File: config.mk
export PLATFORM = ihp-sg13g2
export DESIGN_NAME = rv32i_interrupt_sequencer
export DESIGN_NICKNAME = d
export VERILOG_FILES = /design/src/rtl/rv32i_interrupt_sequencer_pkg.sv /design/src/rtl/rv32i_interrupt_sequencer.sv
export SDC_FILE = /design/constraint.sdc
export NUM_CORES = 1
export LEC_CHECK = 0
export BUFFER_PORTS_ARGS = -buffer_cell sg13g2_buf_4
export CAP_MARGIN = 20
export CELL_PAD_IN_SITES_DETAIL_PLACEMENT = 1
export CELL_PAD_IN_SITES_GLOBAL_PLACEMENT = 1
export CORE_AREA = 17 17 175 178
export CTS_CLUSTER_SIZE = 5
export DETAILED_ROUTE_END_ITERATION = 7
export DIE_AREA = 0 0 192 195
export GPL_TIMING_DRIVEN = 0
export PLACE_DENSITY_LB_ADDON = 0.15
export RECOVER_POWER = 100
export SYNTH_ARGS = -nofsm -noshare
export SYNTH_HDL_FRONTEND = slang
export SYNTH_SLANG_ARGS = --single-unit
File: constraint.sdc
create_clock -name clk_i -period 2.6 [get_ports clk_i]
set_input_delay 0.26 -clock clk_i [delete_from_list [all_inputs] [get_ports clk_i]]
set_output_delay 0.26 -clock clk_i [all_outputs]
set_load 0.01 [all_outputs]
File: src/rtl/rv32i_interrupt_sequencer_pkg.sv
// Shared encodings for the interrupt sequencer: its own FSM states and the
// controller-side interrupt_state codes it observes.
package rv32i_interrupt_sequencer_pkg;

  typedef enum logic [1:0] {
    ST_IDLE    = 2'b00,
    ST_TAKE    = 2'b01,
    ST_HANDLER = 2'b10,
    ST_RETURN  = 2'b11
  } seq_state_e;

  localparam logic [1:0] IRQ_IDLE    = 2'b00;
  localparam logic [1:0] IRQ_PEND    = 2'b01;
  localparam logic [1:0] IRQ_SERVICE = 2'b10;

endpackage

File: src/rtl/rv32i_interrupt_sequencer.sv
// Core-side interrupt entry/return sequencer: takes a pending request at an
// instruction boundary, redirects fetch to the vector, and restores on mret.
module rv32i_interrupt_sequencer
  import rv32i_interrupt_sequencer_pkg::*;
#(
  parameter int XLEN = 32
) (
  input  logic            clk_i,
  input  logic            reset_i,
  input  logic [1:0]      interrupt_state_i,
  input  logic [XLEN-1:0] interrupt_vector_offset_i,
  output logic            interrupt_advance_o,
  output logic            clear_interrupt_o,
  input  logic [XLEN-1:0] vector_base_i,
  input  logic            instr_boundary_i,
  input  logic [XLEN-1:0] pc_i,
  input  logic            mret_i,
  output logic            redirect_valid_o,
  output logic [XLEN-1:0] redirect_pc_o,
  input  logic            redirect_ready_i,
  input  logic            mie_write_i,
  input  logic            mie_data_i,
  output logic            mie_o,
  output logic [XLEN-1:0] epc_o,
  output logic            in_handler_o,
  output logic            spurious_mret_o
);

  seq_state_e      state_q, state_d;
  logic            mie_q, mie_d;
  logic            mpie_q, mpie_d;
  logic [XLEN-1:0] epc_q, epc_d;
  logic [XLEN-1:0] target_q, target_d;
  logic            advance_q, advance_d;
  logic            clear_q, clear_d;
  logic            spurious_q, spurious_d;
  logic            take;
  logic            handshake;

  assign take      = (interrupt_state_i == IRQ_PEND) & mie_q & instr_boundary_i;
  assign handshake = redirect_valid_o & redirect_ready_i;

  always_comb begin
    state_d    = state_q;
    mie_d      = mie_q;
    mpie_d     = mpie_q;
    epc_d      = epc_q;
    target_d   = target_q;
    advance_d  = 1'b0;
    clear_d    = 1'b0;
    spurious_d = 1'b0;
    // Outside IDLE a CSR write goes to mpie so mret restores the written value.
    if (mie_write_i && state_q != ST_IDLE) begin
      mpie_d = mie_data_i;
    end
    unique case (state_q)
      ST_IDLE: begin
        spurious_d = mret_i & ~spurious_q;
        if (take) begin
          epc_d    = pc_i;
          target_d = vector_base_i + interrupt_vector_offset_i;
          mpie_d   = mie_write_i ? mie_data_i : mie_q;
          mie_d    = 1'b0;
          state_d  = ST_TAKE;
        end else if (mie_write_i) begin
          mie_d = mie_data_i;
        end
      end
      ST_TAKE: begin
        if (handshake) begin
          advance_d = 1'b1;
          state_d   = ST_HANDLER;
        end
      end
      ST_HANDLER: begin
        if (mret_i) begin
          mie_d    = mie_write_i ? mie_data_i : mpie_q;
          target_d = epc_q;
          clear_d  = 1'b1;
          state_d  = ST_RETURN;
        end
      end
      ST_RETURN: begin
        if (handshake) begin
          state_d = ST_IDLE;
        end
      end
      default: state_d = ST_IDLE;
    endcase
  end

  always_ff @(posedge clk_i) begin
    if (reset_i) begin
      state_q    <= ST_IDLE;
      mie_q      <= 1'b0;
      mpie_q     <= 1'b0;
      epc_q      <= '0;
      target_q   <= '0;
      advance_q  <= 1'b0;
      clear_q    <= 1'b0;
      spurious_q <= 1'b0;
    end else begin
      state_q    <= state_d;
      mie_q      <= mie_d;
      mpie_q     <= mpie_d;
      epc_q      <= epc_d;
      target_q   <= target_d;
      advance_q  <= advance_d;
      clear_q    <= clear_d;
      spurious_q <= spurious_d;
    end
  end

  assign redirect_valid_o    = (state_q == ST_TAKE) || (state_q == ST_RETURN);
  assign redirect_pc_o       = redirect_valid_o ? target_q : '0;
  assign interrupt_advance_o = advance_q;
  assign clear_interrupt_o   = clear_q;
  assign spurious_mret_o     = spurious_q;
  assign mie_o               = mie_q;
  assign epc_o               = epc_q;
  assign in_handler_o        = (state_q != ST_IDLE);

endmodule

==> results of run 1 <==
==> logic make-up after synthesis <==
logic type | synth area share [%]
simple gates | 28.3
compound gates | 20.2
xor+xnor | 9.38
mux | 0.186
flops | 35.7
buf+inv | 6.23
other cells | 0.0744
==> worst max path at each step <==
stage | endpoint | slack (ps) | depth (start not counted)
after floorplan | target_q[30] | 630 | 13
after global placement | target_q[30] | 70 | 13
after detailed placement | target_q[30] | 60 | 13
after CTS | target_q[30] | 340 | 13
after global routing | target_q[30] | 100 | 13
final | target_q[30] | 380 | 13
==> sequential cells by signal, summed over array words and instances, names as in the netlist <==
signal,flops
clear_interrupt_o,1
epc_o,32
interrupt_advance_o,1
mie_o,1
mpie_q,1
spurious_mret_o,1
state_q,2
target_q,32
==> cells in the mapped netlist, types with 4 or more instances <==
master / instances
a21o_1: 11
a21oi_1: 90
a221oi_1: 17
a22oi_1: 8
and2_1: 41
and3_1: 5
buf_1: 56
dfrbpq_1: 71
inv_1: 24
nand2_1: 130
nand2b_1: 10
nand3_1: 23
nand4_1: 5
nor2_1: 64
nor2b_1: 6
nor3_1: 21
o21ai_1: 73
or2_1: 9
or3_1: 4
xnor2_1: 43
xor2_1: 20
==> cell type report <==
cell class	instances	area (µm²)	share of cell area [%]
Clock buffer	17	749	5.67
Timing Repair Buffer	186	2170	16.4
Sequential cell	71	3480	26.3
Multi-Input combinational cell	596	5650	42.8
Buffer	61	470	3.56
Clock inverter	9	49.0	0.371
Tie cell	71	515	3.90
Inverter	24	131	0.989
==> cell usage in the layout, fill, tap and decap left out, drive strengths merged, types with 6 or more instances in the layout <==
cell / netlist / routed
a21o: 11 / 11
a21oi: 91 / 91
a221oi: 17 / 17
a22oi: 8 / 8
and2: 41 / 41
buf: 61 / 232
dfrbpq: 71 / 71
dlygate4sd2: 0 / 32
inv: 24 / 33
nand2: 130 / 130
nand2b: 10 / 10
nand3: 23 / 23
nor2: 64 / 64
nor2b: 6 / 6
nor3: 22 / 22
o21ai: 73 / 73
or2: 10 / 10
tiehi: 1 / 71
xnor2: 43 / 43
xor2: 20 / 20
==> power breakdown <==
part | internal (µW) | switching (µW) | total [µW]
Clock | 930 | 397 | 1330
Combinational | 199 | 253 | 453
Sequential | 1500 | 6.06 | 1510
Total | 2630 | 657 | 3290
==> tightest hold or removal path, stage by stage <==
cell     delay, ps
buf_4           60
nand2_1         30
a21oi_1         50
==> routing by layer <==
layer | track usage [%] | vias to the layer above | routed length [µm]
Metal5 | 0 | - | 0
Metal4 | 0.279 | 0 | 848
Metal3 | 17.0 | 79 | 13200
Metal2 | 27.3 | 2652 | 16200
Metal1 | - | 3083 | -
==> metrics by stage <==
stage	setup WS, ps	util [%]
final	383	52.9
after global routing	103	52.9
after CTS	338	54.0
after detailed placement	60.9	50.8
after global placement	71.7	49.8
after floorplan	629	-
==> key figures, run 1 <==
Outcome
  – Status: finished with violations
  – Failing checks: max-fanout violations

Cells and area
  – Filler Cell Count: 1868
  – Antenna fix cells: 0
  – Area grow syn2layout: 35.5%
  – Share of cells above drive strength 1: 10.1%
  – Post-Layout Cell Count: 1035
  – Final instance area: 13200 µm²
  – Post-layout nets: 1133

Route
  – DRT iter0 DRCs: 374
  – Remaining DRCs: 0
  – First drt pass iteration count: 4
  – Post-DR wirelength/cell: 29.1 µm
  – Routed vias/inst: 5.62
  – DRT antenna net count: 0
  – Via count: 5814
  – Drt total wl: 30200 µm

STA
  – Slew @ Worst Pin: 445 ps
  – Setup TNS: 0 ps
  – Relative max-transition margin: 82.3%
  – RSZ-0062 raised after global routing: no
  – Final hold violations: 0
  – Period Utilization, post-route: 85.3%
  – Max-fanout violation count: 1
  – Final Skew: 3.32 ps
  – Crit path time final: 2220 ps
  – Setup violations, final: 0
  – Final Slew Violations: 0
  – Fin Hold WS: 134 ps
  – Max frequency: 451 MHz

Placed design
  – Placed Instances: 1009
  – Placed Area: 12700 µm²
  – IO Port Bufs: 151
  – Gpl congestion: 0.541
  – DP Wirelength: 25100 µm

Setup path
  – Crit end category: flip-flop
  – Critical path fanouts, max: 5
  – Top Family by Delay on Critical Path: compound AO/OA/AOI/OAI gates
  – Worst R2R End: target_q[22]
  – Cells on worst reg2reg path: 11
  – Cell mode on critical path: a221oi_1
  – CP Class: in2reg
  – Slowest CP cell: a221oi_1
  – R2r setup slk: 550 ps
  – Critical Path Start: interrupt_vector_offset_i[3]
  – CP max stage delay: 400 ps
  – CP Data Arrival Time: 2360 ps
  – Worst Path Buf+Inv: 2
  – Critical path startpoint category: input port
  – CP required: 2740 ps
  – R2r startpoint: state_q[1]
  – CP Cell Sequence: buf_4, a22oi_1, and3_1, a221oi_1, buf_1, nor3_1, o21ai_1, or3_2, a221oi_1, a21o_1, o21ai_1, xnor2_1, a221oi_1

Clocking
  – Worst skew pair latency: 290 ps
  – Post-cts sizing count: 0
  – Number of H-tree levels: 4
  – CTS tree: done
  – # Post-CTS Setup Buffers: 0
  – Hold_buf cts: 0
  – CTS root buf: buf_8
  – Total CTS buffers: 17
  – Clk buf depth: 2
  – Clk slew on worst S/H paths: 30 ps
  – Sink Count: 71

Pwr
  – Pwr Density: 249 nW/µm²
  – Worst ir drop on vdd: 8240 µV
  – Pleak: 0.697 µW
  – Power, Total: 3290 µW

Die
  – Die height: 195 µm
  – Core area: 25000 µm²
  – Die X-Extent: 192 µm
  – Num rows: 42
  – Initial Util: 39.0%
  – Tap Count: 0
  – DIE AREA: 37400 µm²
  – Ports: 175

Logic synthesis
  – #FFs+latches synth: 71
  – Syn_area_per_cell: 13.0 µm²
  – Synth cell types: 34
  – Sequential element share of the synthesized area: 35.7%
  – Post-synth top area cell: dfrbpq_1
  – Cells after synthesis: 753
  – Synth Warn #: 1
  – Ys flop type: dfrbpq_1
  – Synthesized area: 9750 µm²
  – Synth top area share: 35.7%
  – Synth area leaders: dfrbpq_1 (36%), nand2_1 (9.7%), a21oi_1 (8.4%), o21ai_1 (6.8%), xnor2_1 (6.4%)

Min path
  – Worst Hold Class: in2reg
  – Hold Startpoint: pc_i[31]
  – Hold Path Cell Cnt: 3
  – WHS Endpoint: epc_o[31]

Global route
  – Total grt overflow: 0
  – Global-route wire length before repair: 45800 µm
  – Vias in the first global route: 6162
  – Initial antenna violation count: 0
  – Largest net degree at the start of global routing: 17
  – GRT Total Usage: 10.9%

Flow run
  – Max-cap violations: 0
No activity file was read; power rests on OpenSTA's default activity.
==> run 2: changes to the inputs <==
- CORE_AREA: 17 17 175 178 -> 20 20 178 181
- DIE_AREA: 0 0 192 195 -> 0 0 198 201
- GPL_TIMING_DRIVEN: 0 -> default
==> key figures, run 2 (synthesized netlist as in run 1, its figures left out) <==
Outcome
  – Status: finished with violations
  – Failing checks: max-fanout violations

Clocking
  – # Post-CTS Setup Buffers: 0
  – Hold_buf cts: 0
  – Post-cts sizing count: 0
  – Number of H-tree levels: 4
  – CTS tree: done
  – Total CTS buffers: 17
  – Worst skew pair latency: 300 ps
  – Sink Count: 71
  – CTS root buf: buf_8
  – Clk slew on worst S/H paths: 30 ps
  – Clk buf depth: 2

STA
  – Final hold violations: 0
  – Final WS setup: 372 ps
  – Max-fanout violation count: 1
  – RSZ-0062 raised after global routing: no
  – Slew @ Worst Pin: 475 ps
  – Final Skew: 15.2 ps
  – Relative max-transition margin: 81.0%
  – Setup TNS: 0 ps
  – Max frequency: 449 MHz
  – Crit path time final: 2230 ps
  – Period Utilization, post-route: 85.7%
  – Setup violations, final: 0
  – Final Slew Violations: 0

Route
  – Drt total wl: 28600 µm
  – Via count: 5844
  – Remaining DRCs: 0
  – Post-DR wirelength/cell: 28.2 µm
  – DRT antenna net count: 0
  – First drt pass iteration count: 4
  – Routed vias/inst: 5.77
  – DRT iter0 DRCs: 245

Cells and area
  – Share of cells above drive strength 1: 12.4%
  – Most common cell after layout, fill and taps aside: nand2_1
  – Post-Route Utilization: 54.2%
  – Commonest cells after routing, fill and taps aside: nand2_1 (130), buf_4 (103), a21oi_1 (90), buf_1 (85), o21ai_1 (73)
  – Antenna fix cells: 0
  – Post-layout nets: 1111
  – Filler Cell Count: 1761
  – Area grow syn2layout: 35.6%

Global route
  – Total grt overflow: 0
  – GRT Total Usage: 9.61%
  – Global-route wire length before repair: 43600 µm
  – Initial antenna violation count: 0
  – Vias in the first global route: 6084
  – Largest net degree at the start of global routing: 17

Pwr
  – Switching Fraction: 20.0%
  – Worst ir drop on vdd: 8270 µV
  – Pleak: 0.673 µW
  – Sequential power share: 45.7%
  – Pwr Density: 249 nW/µm²
  – Switching power: 659 µW
  – Clock Power Share: 40.5%
  – Pint: 2640 µW
  – Combinational Power Share: 13.8%

Die
  – Die height: 201 µm
  – Core area: 24400 µm²
  – Num rows: 41
  – DIE AREA: 39800 µm²
  – Initial Util: 40.0%
  – Die X-Extent: 198 µm
  – Ports: 175
  – Tap Count: 0

Setup path
  – CP required: 2760 ps
  – Critical path fanouts, max: 5
  – R2r startpoint: mie_o
  – Cells on worst reg2reg path: 7
  – CP Class: in2reg
  – Crit end category: flip-flop
  – Critical path startpoint category: input port
  – R2r setup slk: 920 ps
  – Worst Path Buf+Inv: 1
  – CP Cell Sequence: buf_1, nor2_1, or4_1, a221oi_1, o21ai_1, a221oi_1, or4_1, nand4_1, nand3_1, nand3_1, mux2_1, a21oi_1
  – Worst R2R End: target_q[0]
  – Slowest CP cell: a221oi_1
  – Top Family by Delay on Critical Path: compound AO/OA/AOI/OAI gates
  – CP max stage delay: 420 ps
  – CP Data Arrival Time: 2390 ps

Min path
  – WHS Endpoint: epc_o[9]
  – Worst Hold Class: in2reg
  – Hold Path Cell Cnt: 3
  – Hold Startpoint: pc_i[9]

Placed design
  – DP Wirelength: 24100 µm
  – Gpl congestion: 0.556
  – IO Port Bufs: 174
  – Setup WS pre-CTS: 150 ps

Flow run
  – Max-cap violations: 0
==> run 2: cell types whose count changed in the layout (fill, tap and decap cells not counted), sizes merged <==
cell	before	now
dlygate4sd2	32	35
buf	232	207
==> run 2: power by group through the flow <==
stage | sequential, µW | combinational [µW] | clock (µW)
finish | 1510 | 454 | 1340
global placement | 1520 | 437 | 0
floorplan | 1520 | 269 | 0
global route | 1510 | 501 | 1400
CTS | 1510 | 455 | 1350
detailed placement | 1520 | 452 | 0
==> run 2: how the worst max path moves through the flow <==
stage	start	end	slack [ps]	cells after the start
6_report	interrupt_vector_offset_i[2]	target_q[28]	370	12
5_1_grt	interrupt_vector_offset_i[2]	target_q[28]	170	12
4_1_cts	interrupt_vector_offset_i[3]	target_q[28]	450	12
3_5_place_dp	interrupt_vector_offset_i[2]	target_q[27]	150	12
3_3_place_gp	vector_base_i[1]	target_q[27]	210	12
2_1_floorplan	vector_base_i[3]	target_q[30]	630	13
==> run 2: stage by stage <==
stage / instance area [µm²] / hold WS, ps / instances / power [µW]
after floorplan: 10300 / 266 / 823 / 1790
after global placement: 12700 / 255 / 987 / 1960
after detailed placement: 12700 / 264 / 987 / 1970
after CTS: 13500 / 120 / 1013 / 3310
after global routing: 13200 / 85.2 / 1013 / 3410
final: 13200 / 128 / 1013 / 3300
==> run 2: layout make-up <==
cell class                      instances  area, µm²  share of cell area [%]
Clock buffer                           17        749                    5.67
Clock inverter                          9       49.0                   0.371
Inverter                               24        131                   0.988
Multi-Input combinational cell        596       5660                    42.8
Sequential cell                        71       3480                    26.3
Tie cell                               71        515                    3.90
Timing Repair Buffer                  225       2640                    20.0
==> run 2: per-layer routing <==
layer	wire [µm]	global-route usage, %	vias to the layer above
Metal2	16300	26.4	2702
Metal5	7	0	-
Metal1	-	-	3036
Metal4	598	0.125	3
Metal3	11700	13.5	103
==> run 2: worst register-to-register path: stages (launching register included) <==
cell and delay, ps:
dfrbpq_1 200, nand4_1 240, o21ai_1 210, nor2b_1 340, buf_1 230, buf_1 160, nand2_1 80, a21oi_1 90
==> run 3: changes to the inputs <==
--- a/config.mk
+++ b/config.mk
@@ -15,4 +15,6 @@
 export DIE_AREA = 0 0 198 201
+export GPL_TIMING_DRIVEN = 0
 export PLACE_DENSITY_LB_ADDON = 0.15
 export RECOVER_POWER = 100
+export REMOVE_ABC_BUFFERS = 1
 export SYNTH_ARGS = -nofsm -noshare
==> constraint.sdc (replaced) <==
create_clock -name clk_i -period 2.6 [get_ports clk_i]
set_input_delay 0.52 -clock clk_i [delete_from_list [all_inputs] [get_ports clk_i]]
set_output_delay 0.52 -clock clk_i [all_outputs]
set_load 0.01 [all_outputs]
==> key figures, run 3 (synthesized netlist as in run 1, its figures left out) <==
Outcome
  – Status: finished with violations
  – Failing checks: max-fanout violations

Die
  – DIE AREA: 39800 µm²
  – Core area: 24400 µm²
  – Die height: 201 µm
  – Num rows: 41
  – Initial Util: 40.0%
  – Ports: 175
  – Die X-Extent: 198 µm
  – Tap Count: 0

Setup path
  – CP max stage delay: 350 ps
  – CP Class: in2reg
  – CP Data Arrival Time: 2580 ps
  – CP required: 2750 ps
  – Critical path startpoint category: input port
  – Slowest CP cell: a221oi_1
  – Cell mode on critical path: a221oi_1
  – Critical path fanouts, max: 5
  – Crit end category: flip-flop
  – CP Cell Sequence: buf_4, nor2_1, or4_1, a221oi_1, a221oi_1, buf_1, o21ai_1, a21o_1, nand4_1, nand3_1, and2_1, xnor2_1, a221oi_1

Route
  – Via count: 5802
  – Routed vias/inst: 5.69
  – Drt total wl: 29500 µm
  – DRT iter0 DRCs: 308
  – Remaining DRCs: 0
  – First drt pass iteration count: 4
  – DRT antenna net count: 0
  – Post-DR wirelength/cell: 28.9 µm

STA
  – Crit path time final: 2430 ps
  – Slew @ Worst Pin: 359 ps
  – RSZ-0062 raised after global routing: no
  – Final Slew Violations: 0
  – Final hold violations: 0
  – Max frequency: 411 MHz
  – Max-fanout violation count: 1
  – Fin Hold WS: 263 ps
  – Period Utilization, post-route: 93.6%
  – Final WS setup: 166 ps
  – Final Skew: 2.52 ps
  – Setup violations, final: 0
  – Relative max-transition margin: 85.7%

Cells and area
  – Most common cell after layout, fill and taps aside: nand2_1
  – Antenna fix cells: 0
  – Post-layout nets: 1117
  – Multi-input gate area: 5650 µm²
  – Area grow syn2layout: 35.3%
  – Final instance area: 13200 µm²
  – Commonest cells after routing, fill and taps aside: nand2_1 (130), buf_4 (102), buf_1 (101), a21oi_1 (90), o21ai_1 (73)
  – Share of cells above drive strength 1: 12.1%
  – Post-Route Utilization: 54.1%
  – Filler Cell Count: 1785
  – Sequential Area: 3480 µm²

Global route
  – Vias in the first global route: 6127
  – Global-route wire length before repair: 44800 µm
  – Metal3 usage: 14.7%
  – Total grt overflow: 0
  – Largest net degree at the start of global routing: 17
  – GRT Total Usage: 9.98%
  – Busiest grt layer: Metal2
  – Initial antenna violation count: 0
  – GR Metal4 Demand/Resource: 0.216%
  – GR Metal2 Demand/Resource: 26.5%

Placed design
  – IO Port Bufs: 174
  – Setup WS pre-CTS: -264 ps
  – Gpl congestion: 0.562
  – Placed Area: 12700 µm²
  – DP Wirelength: 24600 µm

Clocking
  – Clk slew on worst S/H paths: 30 ps
  – Worst skew pair latency: 290 ps
  – Clk buf depth: 2
  – CTS root buf: buf_8
  – Hold_buf cts: 0
  – Number of H-tree levels: 4
  – Total CTS buffers: 17
  – CTS tree: done
  – Sink Count: 71

Min path
  – Worst Hold Class: reg2reg

Pwr
  – Worst ir drop on vdd: 4670 µV
  – Pwr Density: 250 nW/µm²
  – Pleak: 0.670 µW

Flow run
  – Max-cap violations: 0
[run 3: cell types whose count changed in the layout (fill, tap and decap cells not counted), sizes merged]
cell         change
dlygate4sd2      -9
buf             +15
[run 3: stage by stage]
| stage | power [µW] | TNS, ps | cells |
|---|---|---|---|
| 3_3_place_gp | 1950 | -13570 | 936 |
| 5_1_grt | 3400 | 0 | 1019 |
| 3_5_place_dp | 1980 | -1490 | 989 |
| 2_1_floorplan | 1760 | 0 | 762 |
| 6_report | 3290 | 0 | 1019 |
| 4_1_cts | 3310 | 0 | 1015 |
[run 3: repair_timing]
action                                  4_1_cts  5_1_grt
setup buffers                                 0        4
resized for setup                             0        1
endpoints found under the setup margin        0        5
[run 3: layout make-up]
class / count / share of cell area, %
clock buffers: 17 / 5.68
clock inverters: 9 / 0.371
inverters: 24 / 0.990
multi-input cells: 596 / 42.8
flip-flops and latches: 71 / 26.4
tie cells: 71 / 3.90
repair buffers: 231 / 19.9
[run 3: routing by layer]
layer / routed length [µm] / vias to the layer above
Metal2: 16400 / 2673
Metal4: 559 / 0
Metal5: 0 / -
Metal3: 12600 / 83
Metal1: - / 3046
[run 3: worst paths after layout]
kind                                 from               to  slack [ps]  depth (start not counted)
min                       spurious_mret_o  spurious_mret_o         260                          1
max          interrupt_vector_offset_i[2]     target_q[26]         170                         13
max reg2reg                    state_q[0]        epc_o[15]         300                         12
min reg2reg               spurious_mret_o  spurious_mret_o         260                          1
[run 3: critical path: cells and delay by family]
kind / cells / cell delay [ps]
and+or+nand+nor: 5 / 700
xor gates and xnor gates: 1 / 120
AOI/OAI and AO/OA: 5 / 990
buffers and inverters: 2 / 240
[run 3: power by group]
part | internal, µW | switching, µW | total [µW]
registers | 1500 | 6.16 | 1510
clock network | 930 | 394 | 1320
logic | 209 | 253 | 463
